--- src/rtl/collision_arbiter.sv ---
// collision_arbiter: accumulates per-ball collision flags over a video frame and turns them into
// one-cycle event pulses at startOfFrame. Optional macro COLLISION_ROPE_RR_EN selects round-robin rope arbitration.
//
// state    | meaning
// IDLE_ACC | accumulating sticky collision flags for the current frame
// EVAL     | one cycle after startOfFrame; registered event pulses are visible
module collision_arbiter #(
    parameter int NUM_BALLS       = 3,
    parameter int TYPE_W          = 2,
    parameter int IMMORTAL_FRAMES = 60,
    localparam int IDX_W          = (NUM_BALLS > 1) ? $clog2(NUM_BALLS) : 1
) (
    input  logic                       clk,
    input  logic                       resetN,
    input  logic                       startOfFrame,
    input  logic [NUM_BALLS-1:0]        col_player_ball,
    input  logic [NUM_BALLS-1:0]        col_rope_ball,
    input  logic [NUM_BALLS*TYPE_W-1:0] col_ball_type,
    input  logic                       col_present,
    output logic                       player_hit,
    output logic                       rope_hit,
    output logic [IDX_W-1:0]           hit_ball_idx,
    output logic [TYPE_W-1:0]          hit_ball_type,
    output logic                       present_hit,
    output logic                       immortal
);

    localparam int CNT_W = (IMMORTAL_FRAMES > 0) ? $clog2(IMMORTAL_FRAMES + 1) : 1;

    typedef enum logic {IDLE_ACC, EVAL} state_t;

    state_t                 state, state_nxt;
    logic [NUM_BALLS-1:0]   p_flags, r_flags;
    logic                   pres_flag;
    logic [TYPE_W-1:0]      type_lat [NUM_BALLS];
    logic [CNT_W-1:0]       imm_cnt, imm_cnt_nxt;

    logic                   player_hit_nxt, rope_hit_nxt, present_hit_nxt;
    logic [IDX_W-1:0]       idx_nxt;
    logic [TYPE_W-1:0]      type_nxt;

    logic                   win_any;
    logic [IDX_W-1:0]       win_idx;
    logic [TYPE_W-1:0]      win_type;

`ifdef COLLISION_ROPE_RR_EN
    logic [IDX_W-1:0]       rr_ptr, rr_ptr_nxt;

    // Two passes: first the indices at or above the pointer, then wrap to the bottom.
    always_comb begin
        win_any  = 1'b0;
        win_idx  = '0;
        win_type = '0;
        for (int i = 0; i < NUM_BALLS; i++) begin
            if (!win_any && r_flags[i] && i >= int'(rr_ptr)) begin
                win_any  = 1'b1;
                win_idx  = IDX_W'(i);
                win_type = type_lat[i];
            end
        end
        for (int i = 0; i < NUM_BALLS; i++) begin
            if (!win_any && r_flags[i]) begin
                win_any  = 1'b1;
                win_idx  = IDX_W'(i);
                win_type = type_lat[i];
            end
        end
    end

    always_comb begin
        rr_ptr_nxt = rr_ptr;
        if (state_nxt == EVAL && win_any)
            rr_ptr_nxt = (int'(win_idx) == NUM_BALLS - 1) ? '0 : win_idx + IDX_W'(1);
    end

    always_ff @(posedge clk or negedge resetN) begin
        if (!resetN) rr_ptr <= '0;
        else         rr_ptr <= rr_ptr_nxt;
    end
`else
    always_comb begin
        win_any  = 1'b0;
        win_idx  = '0;
        win_type = '0;
        for (int i = 0; i < NUM_BALLS; i++) begin
            if (!win_any && r_flags[i]) begin
                win_any  = 1'b1;
                win_idx  = IDX_W'(i);
                win_type = type_lat[i];
            end
        end
    end
`endif

    always_comb begin
        state_nxt       = IDLE_ACC;
        player_hit_nxt  = 1'b0;
        rope_hit_nxt    = 1'b0;
        present_hit_nxt = 1'b0;
        imm_cnt_nxt     = imm_cnt;
        idx_nxt         = hit_ball_idx;
        type_nxt        = hit_ball_type;
        case (state)
            IDLE_ACC: if (startOfFrame) state_nxt = EVAL;
            EVAL:     if (startOfFrame) state_nxt = EVAL;
            default:  state_nxt = IDLE_ACC;
        endcase
        if (state_nxt == EVAL) begin
            if (win_any) begin
                rope_hit_nxt = 1'b1;
                idx_nxt      = win_idx;
                type_nxt     = win_type;
            end
            // Player flags are ignored while immortal; the window is never extended.
            if (|p_flags && imm_cnt == '0) begin
                player_hit_nxt = 1'b1;
                imm_cnt_nxt    = CNT_W'(IMMORTAL_FRAMES);
            end else if (imm_cnt != '0) begin
                imm_cnt_nxt = imm_cnt - CNT_W'(1);
            end
            present_hit_nxt = pres_flag;
        end
    end

    always_ff @(posedge clk or negedge resetN) begin
        if (!resetN) begin
            state         <= IDLE_ACC;
            player_hit    <= 1'b0;
            rope_hit      <= 1'b0;
            present_hit   <= 1'b0;
            hit_ball_idx  <= '0;
            hit_ball_type <= '0;
            imm_cnt       <= '0;
            p_flags       <= '0;
            r_flags       <= '0;
            pres_flag     <= 1'b0;
            for (int i = 0; i < NUM_BALLS; i++) type_lat[i] <= '0;
        end else begin
            state         <= state_nxt;
            player_hit    <= player_hit_nxt;
            rope_hit      <= rope_hit_nxt;
            present_hit   <= present_hit_nxt;
            hit_ball_idx  <= idx_nxt;
            hit_ball_type <= type_nxt;
            imm_cnt       <= imm_cnt_nxt;
            // The boundary cycle's inputs start the new frame.
            if (startOfFrame) begin
                p_flags   <= col_player_ball;
                r_flags   <= col_rope_ball;
                pres_flag <= col_present;
            end else begin
                p_flags   <= p_flags | col_player_ball;
                r_flags   <= r_flags | col_rope_ball;
                pres_flag <= pres_flag | col_present;
            end
            for (int i = 0; i < NUM_BALLS; i++) begin
                if (col_rope_ball[i] && (startOfFrame || !r_flags[i]))
                    type_lat[i] <= col_ball_type[i*TYPE_W +: TYPE_W];
            end
        end
    end

    assign immortal = (imm_cnt != '0);

endmodule

--- config.mk ---
export PLATFORM = ihp-sg13g2
export DESIGN_NAME = collision_arbiter
export DESIGN_NICKNAME = d
export VERILOG_FILES = /design/src/rtl/collision_arbiter.sv
export SDC_FILE = /design/constraint.sdc
export NUM_CORES = 1
export LEC_CHECK = 0
export BUFFER_PORTS_ARGS = -buffer_cell sg13g2_buf_2
export CORE_MARGIN = 20
export CORE_UTILIZATION = 52
export CTS_CLUSTER_SIZE = 6
export DETAILED_ROUTE_END_ITERATION = 7
export GPL_ROUTABILITY_DRIVEN = 0
export PLACE_DENSITY = 0.83
export SETUP_SLACK_MARGIN = 0.2
export SYNTH_ARGS = -nofsm -noshare
export SYNTH_HDL_FRONTEND = slang
export SYNTH_SLANG_ARGS = --single-unit
--- constraint.sdc ---
create_clock -name clk -period 0.99 [get_ports clk]
set_input_delay 0.1485 -clock clk [delete_from_list [all_inputs] [get_ports clk]]
set_output_delay 0.1485 -clock clk [all_outputs]
set_load 0.05 [all_outputs]
==> results of run 1 <==
## cell usage after synthesis (all sizes together)
cell	number
nor2b	1
buf	1
nand3b	3
or2	1
inv	9
nand2b	8
o21ai	8
mux2	9
a21o	4
nor3	2
a21oi	4
or3	1
and2	2
nand4	2
nor2	3
nor4	3
a22oi	4
and3	1
nand2	7
dfrbpq	26
## stage by stage
| stage | cell area, µm² | utilization [%] |
|---|---|---|
| floorplan | 2050 | - |
| global placement | 2280 | 64.5 |
| detailed placement | 2280 | 64.5 |
| CTS | 2410 | 68.1 |
| global route | 2480 | 70.0 |
| finish | 2480 | 70.0 |
## power groups by stage
stage / Clock [mW] / Combinational (mW) / Sequential (mW)
detailed placement: 0 / 0.450 / 1.80
floorplan: 0 / 0.269 / 1.82
global route: 0.348 / 0.653 / 1.78
CTS: 0.316 / 0.539 / 1.75
global placement: 0 / 0.432 / 1.78
finish: 0.310 / 0.612 / 1.76
## cell type report
| cell class | count | area (µm²) | share of cell area [%] |
|---|---|---|---|
| multi-input combinational | 63 | 726 | 29.3 |
| clock buffer | 5 | 45.4 | 1.83 |
| timing repair buffer | 38 | 356 | 14.4 |
| clock inverter | 2 | 10.9 | 0.440 |
| inverter | 9 | 54.4 | 2.20 |
| sequential | 26 | 1280 | 51.9 |
## state kept, by name, indices dropped and copies added (netlist names)
| name | count |
|---|---|
| hit_ball_type | 2 |
| rope_hit | 1 |
| pres_flag | 1 |
| imm_cnt | 6 |
| hit_ball_idx | 2 |
| p_flags | 3 |
| present_hit | 1 |
| type_lat | 6 |
| r_flags | 3 |
| player_hit | 1 |
## cells in the final DEF, fill, tap and decap left out
cell and count:
sg13g2_inv_4 1, sg13g2_a21o_1 4, sg13g2_nor2_1 1, sg13g2_buf_2 28
sg13g2_o21ai_1 8, sg13g2_nor4_2 2, sg13g2_and2_2 1, sg13g2_a21oi_1 4
sg13g2_mux2_1 9, sg13g2_buf_1 14, sg13g2_and3_1 1, sg13g2_nand2_1 7
sg13g2_nand4_1 2, sg13g2_nor3_1 2, sg13g2_nor2b_1 1, sg13g2_a22oi_1 4
sg13g2_nand3b_1 3, sg13g2_dfrbpq_2 6, sg13g2_or2_1 1, sg13g2_nor4_1 1
sg13g2_and2_1 1, sg13g2_nand2b_2 2, sg13g2_nand2b_1 6, sg13g2_inv_1 10
sg13g2_dfrbpq_1 20, sg13g2_or3_1 1, sg13g2_nor2_2 2, sg13g2_buf_16 1
## worst paths after layout
check                                  end             start  cells past startpoint  slack, ns
min reg2reg                hit_ball_idx[1]   hit_ball_idx[1]                      2       0.30
max                               immortal        imm_cnt[1]                      4      0.004
min                             r_flags[1]  col_rope_ball[1]                      2       0.10
min in group asynchronous       p_flags[0]            resetN                      1       0.16
max in group asynchronous       imm_cnt[1]            resetN                      2       0.55
max reg2reg                     imm_cnt[5]        imm_cnt[1]                      4       0.14
## layer usage
metal   up-vias  part of all wire [%]  track usage, %
Metal1      451                     -               -
Metal2      410                    52            12.7
Metal3       50                    41            7.15
Metal4        0                   6.4               0
Metal5        -                     0               0
## repair_timing
| item | CTS | global route |
|---|---|---|
| resized for setup | 8 | 8 |
| setup endpoints to repair | 5 | 12 |
| setup buffers | 5 | 3 |
| pin swaps | 3 | 4 |
| cloned | 0 | 0 |
## logic make-up after synthesis
group | synth area share, %
flops | 62.3
simple gates | 16.2
buf+inv | 3.55
mux | 7.99
compound gates | 9.93
## worst max-delay path, stage by stage (launching register included)
cell and delay, ns:
sg13g2_dfrbpq_2 0.20, sg13g2_nor4_2 0.16, sg13g2_and2_2 0.17, sg13g2_inv_4 0.04, sg13g2_buf_16 0.08
==> flow_metrics.env, run 1 <==
export IMPL_critical_path_required_ns=0.84
export IMPL_drt_pass1_iter_count=4
export IMPL_floorplan_die_height_um=103
export IMPL_seq_power_share_pct=65.7
export IMPL_final_max_slew_violation_count=0
export IMPL_worst_hold_slack_ns=0.102
export IMPL_synthToLayoutAreaGrowth_pct=21.1
export IMPL_power_density_nw_per_um2=1080
export IMPL_synth_largest_type_area_fraction_pct=62.3
export IMPL_p_sw_share_pct=23.9
export IMPL_num_antenna_cells=0
export IMPL_tap_cell_count=0
export IMPL_yosys_area_top_type="sg13g2_dfrbpq_1"
export IMPL_metal4WireLength_um=234
export IMPL_drt_vias_per_instance=6.37
export IMPL_final_cells=143
export IMPL_number_of_max_fanout_violations_in_the_final_report=0
export IMPL_postRouteAntennaNets=0
export IMPL_drive_above_1_share_pct=30.1
export IMPL_final_setup_tns_ns=0
export IMPL_number_of_failing_setup_endpoints_in_the_final_timing_report=0
export IMPL_wl_per_cell_um=25.7
export IMPL_critical_path_arrival_ns=0.84
export IMPL_total_switching_power_mw=0.641
export IMPL_setup_worst_path_class="register to output port"
export IMPL_post_cts_clock_slew_at_the_launch_and_capture_registers_of_the_worst_setup_and_hold_paths_ns=0.08
export IMPL_fp_dieArea_um2=10500
export IMPL_post_synthesis_net_count=115
export IMPL_i_o_pin_cnt=24
export IMPL_max_slew_margin_rel_pct=91.3
export IMPL_overflow=0
export IMPL_clkLatencyLatePin_ns=0.20
export IMPL_global_route_usage_total_pct=4.78
export IMPL_worstSetupStartpointType="register"
export IMPL_hp_class="primary input to register"
export IMPL_tritoncts_clock_tree="built"
export IMPL_ir_drop_worst_case_vdd_mv=6.34
export IMPL_pwr_share_comb_pct=22.8
export IMPL_synth_seq_cells=26
export IMPL_yosys_warnings=1
export IMPL_synth_top_cells_by_area="sg13g2_dfrbpq_1, sg13g2_mux2_1, sg13g2_nand2b_1"
export IMPL_antenna_violations_before_repair=0
export IMPL_post_place_cells=128
export IMPL_core_rowCount=15
export IMPL_p_int_mw=2.05
export IMPL_maxClockFrequency_mhz=1010
export IMPL_drt_total_wl_mm=3.67
export IMPL_pin_count_of_the_biggest_net_entering_global_routing=9
export IMPL_cts_htree_levels=2
export IMPL_first_global_vias=874
export IMPL_post_route_period_util_pct=99.6
export IMPL_finClkSkew_ns=0.00969
export IMPL_syn_area_um2=2040
export IMPL_grt_pass1_wl_mm=5.47
export IMPL_fillerInstances=164
export IMPL_ys_seq_area_share_pct=62.3
export IMPL_core_region_area_um2=3540
export IMPL_chipWidth_um=103
export IMPL_tritoncts_num_buffers=5
export IMPL_fin_nets=159
export IMPL_outcome="finished, final reports clean"
export IMPL_via_count=911
export IMPL_layout_setup_ws_ns=0.00427
export IMPL_worstMarginPinSlew_ns=0.217
export IMPL_period_needed_ns=0.986
export IMPL_power_clock_fraction_pct=11.5
export IMPL_post_synth_inst_count=99
export IMPL_place_worst_setup_slack_ns=0.116
export IMPL_leak_pwr_nw=81.5
export IMPL_post_dp_hpwl_mm=2.72
export IMPL_worstPathMaxFanout=2
export IMPL_post_cts_hold_buffer_count=0
export IMPL_metal3_wirelength_mm=1.52
export IMPL_number_of_port_buffers=23
export IMPL_metal2Wirelength_mm=1.92
export IMPL_grt_setup_unrepaired="yes"
export IMPL_cts_root_to_sink_buffers=2
export IMPL_initialDrtViolationCount=83
export IMPL_critical_path_endpoint_type="output port"
export IMPL_syn_avg_cell_area_um2=20.7
export IMPL_yosys_cell_types_count=22
export IMPL_finalHoldViolCount=0
export IMPL_start_util_pct=57.8
export IMPL_numClockSinks=26
export IMPL_cap_viol_max_count=0
export IMPL_total_power_mw=2.69
export IMPL_drc=0
export IMPL_cell_at_the_root_of_the_clock_tree="sg13g2_buf_2"
(Power assumes the default switching activity.)
==> run 2: changes to the inputs <==
Settings changed: ABC_AREA set to 1, CTS_CLUSTER_SIZE 6 to not set.
==> run 2 against run 1 <==
The flow now finishes with violations (negative setup slack); hold slack worse by 0.015 ns; critical path depth rose by 2; core utilization up 1.4 points; synthesized area is 0.35% higher.
==> flow_metrics.env, run 2 <==
export IMPL_yosys_warnings=1
export IMPL_ys_seq_area_share_pct=62.1
export IMPL_total_power_mw=2.68
export IMPL_placed_cell_area_um2=2300
export IMPL_worst_r2r_path_depth=10
export IMPL_critical_path_required_ns=0.84
export IMPL_floorplan_die_height_um=103
export IMPL_number_of_failing_setup_endpoints_in_the_final_timing_report=8
export IMPL_maxClockFrequency_mhz=882
export IMPL_core_rowCount=15
export IMPL_synth_top_cells_by_count="sg13g2_dfrbpq_1, sg13g2_nand2_1, sg13g2_inv_1"
export IMPL_ir_drop_worst_case_vdd_mv=6.71
export IMPL_via_count=961
export IMPL_final_max_slew_violation_count=0
export IMPL_metal2Wirelength_mm=1.98
export IMPL_core_region_area_um2=3540
export IMPL_yosys_cell_types_count=22
export IMPL_number_of_port_buffers=23
export IMPL_critical_path_arrival_ns=0.99
export IMPL_pin_count_of_the_biggest_net_entering_global_routing=9
export IMPL_clkLatencyLatePin_ns=0.21
export IMPL_i_o_pin_cnt=24
export IMPL_critPathLaunch="imm_cnt[2]"
export IMPL_tap_cell_count=0
export IMPL_numClockSinks=26
export IMPL_layout_setup_ws_ns=-0.144
export IMPL_global_route_usage_total_pct=5.19
export IMPL_critical_path_endpoint_type="output port"
export IMPL_drt_pass1_iter_count=4
export IMPL_worst_r2r_startpoint="imm_cnt[2]"
export IMPL_yosys_area_top_type="sg13g2_dfrbpq_1"
export IMPL_power_density_nw_per_um2=1060
export IMPL_max_slew_margin_rel_pct=90.4
export IMPL_tritoncts_num_buffers=5
export IMPL_post_synth_top_count_cell="sg13g2_dfrbpq_1"
export IMPL_violations="negative setup slack"
export IMPL_drt_total_wl_mm=3.99
export IMPL_grt_pass1_wl_mm=5.95
export IMPL_worstMarginPinSlew_ns=0.241
export IMPL_setup_worst_path_class="register to output port"
export IMPL_fp_dieArea_um2=10600
export IMPL_final_setup_tns_ns=-0.669
export IMPL_postRouteAntennaNets=0
export IMPL_post_route_period_util_pct=115
export IMPL_synth_largest_type_area_fraction_pct=62.1
export IMPL_leak_pwr_nw=81.1
export IMPL_final_cells=157
export IMPL_synth_top_cells_by_area="sg13g2_dfrbpq_1, sg13g2_mux2_1, sg13g2_nand2_1"
export IMPL_r2r_end="imm_cnt[2]"
export IMPL_num_antenna_cells=0
export IMPL_post_place_cells=135
export IMPL_final_cell_area_um2=2530
export IMPL_biggestRegsByFlops="imm_cnt: 6 flops, type_lat: 6 flops"
export IMPL_place_worst_setup_slack_ns=-0.0372
export IMPL_tritoncts_clock_tree="built"
export IMPL_fillerInstances=153
export IMPL_synth_seq_cells=26
export IMPL_timing_critical_path_to="immortal"
export IMPL_chipWidth_um=103
export IMPL_post_synthesis_net_count=124
export IMPL_post_synth_inst_count=108
export IMPL_top_library_cells_by_usage_in_the_layout_fill_and_taps_aside="sg13g2_buf_2, sg13g2_dfrbpq_1, sg13g2_buf_1"
export IMPL_synth_main_ff_cell="sg13g2_dfrbpq_1"
export IMPL_worstPathMaxFanout=4
export IMPL_most_frequent_standard_cell_in_the_layout_excluding_fill_and_tap_cells="sg13g2_buf_2"
export IMPL_post_cts_clock_slew_at_the_launch_and_capture_registers_of_the_worst_setup_and_hold_paths_ns=0.08
export IMPL_antenna_violations_before_repair=0
export IMPL_fin_nets=172
export IMPL_post_dp_hpwl_mm=2.85
export IMPL_cts_root_to_sink_buffers=2
export IMPL_drt_vias_per_instance=6.12
export IMPL_finClkSkew_ns=0.0106
export IMPL_synthToLayoutAreaGrowth_pct=23.1
export IMPL_r2r_slack_ns=-0.12
export IMPL_cell_at_the_root_of_the_clock_tree="sg13g2_buf_2"
export IMPL_grt_setup_unrepaired="yes"
export IMPL_finalHoldViolCount=0
export IMPL_hp_class="primary input to register"
export IMPL_syn_avg_cell_area_um2=19.0
export IMPL_metal3_wirelength_mm=1.75
export IMPL_drc=0
export IMPL_outcome="complete, but fails checks"
export IMPL_overflow=0
export IMPL_initialDrtViolationCount=66
export IMPL_period_needed_ns=1.13
export IMPL_cap_viol_max_count=0
export IMPL_first_global_vias=928
export IMPL_number_of_max_fanout_violations_in_the_final_report=0
export IMPL_wl_per_cell_um=25.4
export IMPL_drive_above_1_share_pct=33.8
export IMPL_syn_area_um2=2050
export IMPL_cts_htree_levels=2
export IMPL_metal4WireLength_um=266
export IMPL_worstSetupStartpointType="register"
export IMPL_start_util_pct=58.0
## run 2: power breakdown
group	switching (mW)	internal [mW]	total, mW
Sequential	0.0916	1.65	1.74
Combinational	0.344	0.268	0.612
Clock	0.210	0.119	0.329
Total	0.645	2.03	2.68
## run 2: kinds of logic (layout without fill, tap and decap cells)
group / Yosys count / in the layout / synth area share (%)
AO/OA/AOI/OAI: 19 / 19 / 10.1
buffers and inverters: 14 / 63 / 3.98
flip-flops: 26 / 26 / 62.1
multiplexers: 7 / 7 / 6.19
AND/OR/NAND/NOR: 40 / 40 / 16.3
XOR/XNOR: 2 / 2 / 1.41
## run 2: per-layer routing
metal | global-route usage (%) | share of wire, %
Metal2 | 13.8 | 49
Metal3 | 7.73 | 44
Metal4 | 0 | 6.7
Metal5 | 0 | 0
## run 2: worst min path at each step
stage / endpoint / startpoint / slack [ns] / depth (start not counted)
6_report: p_flags[2] / col_player_ball[2] / 0.09 / 2
5_1_grt: p_flags[2] / col_player_ball[2] / 0.05 / 2
4_1_cts: p_flags[2] / col_player_ball[2] / 0.07 / 2
3_5_place_dp: imm_cnt[2] / imm_cnt[2] / 0.28 / 2
3_3_place_gp: present_hit / pres_flag / 0.27 / 2
2_1_floorplan: hit_ball_idx[0] / resetN / 0.25 / 0
## run 2: through the flow
stage	hold slack, ns	utilization, %
floorplan	0.246	-
finish	0.0865	71.4
detailed placement	0.283	64.9
global route	0.0484	71.4
CTS	0.0733	69.8
global placement	0.274	64.9
## run 2: area by class of cell
cell class / instances / area, µm² / area share, %
clock buffer: 6 / 52.6 / 2.08
clock inverter: 2 / 10.9 / 0.431
inverter: 12 / 68.9 / 2.73
multi-input combinational: 68 / 740 / 29.3
sequential: 26 / 1280 / 50.6
timing repair buffer: 43 / 374 / 14.8
## run 2: repair_timing
action	in CTS	in global routing
pin swaps	3	2
hold buffers	0	0
setup buffers	10	4
resized for setup	10	7
endpoints found under the setup margin	13	15
## run 2: worst max-delay path, cell delays in order (launching register included)
cell	delay [ns]
sg13g2_dfrbpq_1	0.21
sg13g2_inv_2	0.07
sg13g2_nand3_1	0.14
sg13g2_nor2_2	0.09
sg13g2_buf_2	0.11
sg13g2_nand2_2	0.06
sg13g2_buf_4	0.11
==> run 3: changes to the inputs <==
Settings changed: SKIP_LAST_GASP set to 1.
Clock period 0.99 ns to 1.2 ns, I/O delays scaled along.
==> run 3 against run 2 <==
The flow now finishes without violations; clock-buffer cell count decreased by 1; critical path depth decreased by 1; cell count decreased by 1.9%; largest power group unchanged; total power decreased by 18%; design area decreased by 0.79%; combinational power decreased by 21%.
==> flow_metrics.env, run 3 (synthesis results as in run 2) <==
export IMPL_outcome="finished, final reports clean"
export IMPL_worstMarginPinSlew_ns=0.275
export IMPL_num_antenna_cells=0
export IMPL_core_region_area_um2=3540
export IMPL_overflow=0
export IMPL_post_cts_clock_slew_at_the_launch_and_capture_registers_of_the_worst_setup_and_hold_paths_ns=0.07
export IMPL_fin_nets=170
export IMPL_crit_path_top_delay_cell="sg13g2_dfrbpq_2"
export IMPL_post_dp_hpwl_mm=2.71
export IMPL_timing_critical_path_to="immortal"
export IMPL_metal2Wirelength_mm=2.13
export IMPL_drc=0
export IMPL_antenna_violations_before_repair=0
export IMPL_leak_pwr_nw=79.8
export IMPL_first_global_vias=961
export IMPL_i_o_pin_cnt=24
export IMPL_global_route_usage_total_pct=5.11
export IMPL_number_of_port_buffers=23
export IMPL_grt_setup_unrepaired="yes"
export IMPL_number_of_failing_setup_endpoints_in_the_final_timing_report=0
export IMPL_via_count=928
export IMPL_tap_cell_count=0
export IMPL_tritoncts_clock_tree="built"
export IMPL_numClockSinks=26
export IMPL_final_cell_area_um2=2510
export IMPL_number_of_max_fanout_violations_in_the_final_report=0
export IMPL_placed_cell_area_um2=2300
export IMPL_pin_count_of_the_biggest_net_entering_global_routing=9
export IMPL_cell_at_the_root_of_the_clock_tree="sg13g2_buf_2"
export IMPL_hp_class="primary input to register"
export IMPL_drt_total_wl_mm=3.78
export IMPL_start_util_pct=58.0
export IMPL_core_rowCount=15
export IMPL_crit_path_frequent_cell="sg13g2_nor2_2"
export IMPL_worstSetupStartpointType="register"
export IMPL_worst_r2r_startpoint="imm_cnt[1]"
export IMPL_top_library_cells_by_usage_in_the_layout_fill_and_taps_aside="sg13g2_buf_2, sg13g2_dfrbpq_1, sg13g2_buf_1"
export IMPL_layout_setup_ws_ns=0.0639
export IMPL_drt_pass1_iter_count=4
export IMPL_biggestRegsByFlops="imm_cnt: 6 flops, type_lat: 6 flops"
export IMPL_critical_path_arrival_ns=0.96
export IMPL_maxClockFrequency_mhz=880
export IMPL_fp_dieArea_um2=10600
export IMPL_cts_htree_levels=2
export IMPL_ir_drop_worst_case_vdd_mv=6.86
export IMPL_metal3_wirelength_mm=1.60
export IMPL_drive_above_1_share_pct=31.2
export IMPL_worst_r2r_path_depth=9
export IMPL_postRouteAntennaNets=0
export IMPL_finalHoldViolCount=0
export IMPL_final_max_slew_violation_count=0
export IMPL_most_frequent_standard_cell_in_the_layout_excluding_fill_and_tap_cells="sg13g2_buf_2"
export IMPL_synthToLayoutAreaGrowth_pct=22.1
export IMPL_cp_num_buf_inv=1
export IMPL_worstPathMaxFanout=3
export IMPL_critical_path_required_ns=1.02
export IMPL_final_seq_area_um2=1280
export IMPL_cap_viol_max_count=0
export IMPL_total_power_mw=2.18
export IMPL_power_density_nw_per_um2=872
export IMPL_max_slew_margin_rel_pct=89.0
export IMPL_grt_pass1_wl_mm=5.90
export IMPL_setup_worst_path_class="register to output port"
export IMPL_finClkSkew_ns=0.00818
export IMPL_post_route_period_util_pct=94.7
export IMPL_chipWidth_um=103
export IMPL_wl_per_cell_um=24.5
export IMPL_max_stage_delay_ns=0.21
export IMPL_period_needed_ns=1.14
export IMPL_metal4WireLength_um=43
export IMPL_floorplan_die_height_um=103
export IMPL_place_worst_setup_slack_ns=0.132
export IMPL_r2r_slack_ns=0.08
export IMPL_critPathTopFamily="simple AND/OR/NAND/NOR gates"
export IMPL_critical_path_endpoint_type="output port"
export IMPL_clkLatencyLatePin_ns=0.21
export IMPL_multi_input_comb_area_um2=737
export IMPL_worstSetupPathDepth=5
export IMPL_critPathLaunch="imm_cnt[1]"
export IMPL_critical_path_cell_chain="nor2_2 > nand3_1 > nor2_2 > nand2_2 > buf_8"
export IMPL_cts_root_to_sink_buffers=2
export IMPL_tritoncts_num_buffers=5
export IMPL_drt_vias_per_instance=6.03
export IMPL_r2r_end="imm_cnt[2]"
export IMPL_initialDrtViolationCount=66
export IMPL_fillerInstances=164
-- run 3: changes by cell type in the layout (fill, tap and decap cells not counted) --
cell	before	now
sg13g2_dfrbpq_2	3	4
sg13g2_inv_1	12	13
sg13g2_nand2_1	8	6
sg13g2_buf_2	31	27
sg13g2_nor2_1	4	7
sg13g2_inv_4	0	1
sg13g2_dfrbpq_1	23	22
sg13g2_buf_4	2	1
sg13g2_buf_1	16	17
sg13g2_buf_8	0	1
sg13g2_nand2_2	8	10
sg13g2_nor2_2	5	2
sg13g2_inv_2	2	0
-- run 3: cell type report --
type	instances	share of cell area, %
flip-flops and latches	26	51.1
multi-input cells	68	29.4
repair buffers	41	14.4
inverters	12	2.82
clock buffers	5	1.81
clock inverters	2	0.434
-- run 3: per-layer routing --
metal   track usage (%)  share of wire [%]
Metal5                0                  0
Metal3             7.66                 42
Metal2             13.5                 56
Metal4                0                1.1
-- run 3: timing repair --
action / CTS / global route
setup buffers: 7 / 4
setup endpoints to repair: 6 / 8
hold buffers: 0 / 0
pin swaps: 4 / 5
resized for setup: 5 / 12
-- run 3: worst min path at each step --
stage          slack (ns)  cells after the start        start          end
6_report             0.13                      2  col_present    pres_flag
3_5_place_dp         0.26                      2    pres_flag  present_hit
2_1_floorplan        0.25                      2    pres_flag  present_hit
4_1_cts              0.12                      2  col_present    pres_flag
3_3_place_gp         0.26                      2    pres_flag  present_hit
5_1_grt              0.10                      2  col_present    pres_flag
-- run 3: stage by stage --
stage | instances | hold slack, ns | TNS, ns | util, %
2_1_floorplan | 108 | 0.251 | 0 | -
3_3_place_gp | 136 | 0.261 | 0 | 65.0
3_5_place_dp | 136 | 0.265 | 0 | 65.0
4_1_cts | 150 | 0.119 | 0 | 68.8
5_1_grt | 154 | 0.104 | -0.0124 | 70.8
6_report | 154 | 0.128 | 0 | 70.8
-- run 3: where the power goes --
group          internal [mW]  switching [mW]
Clock                 0.0889           0.174
Combinational          0.212           0.272
Sequential              1.36          0.0748
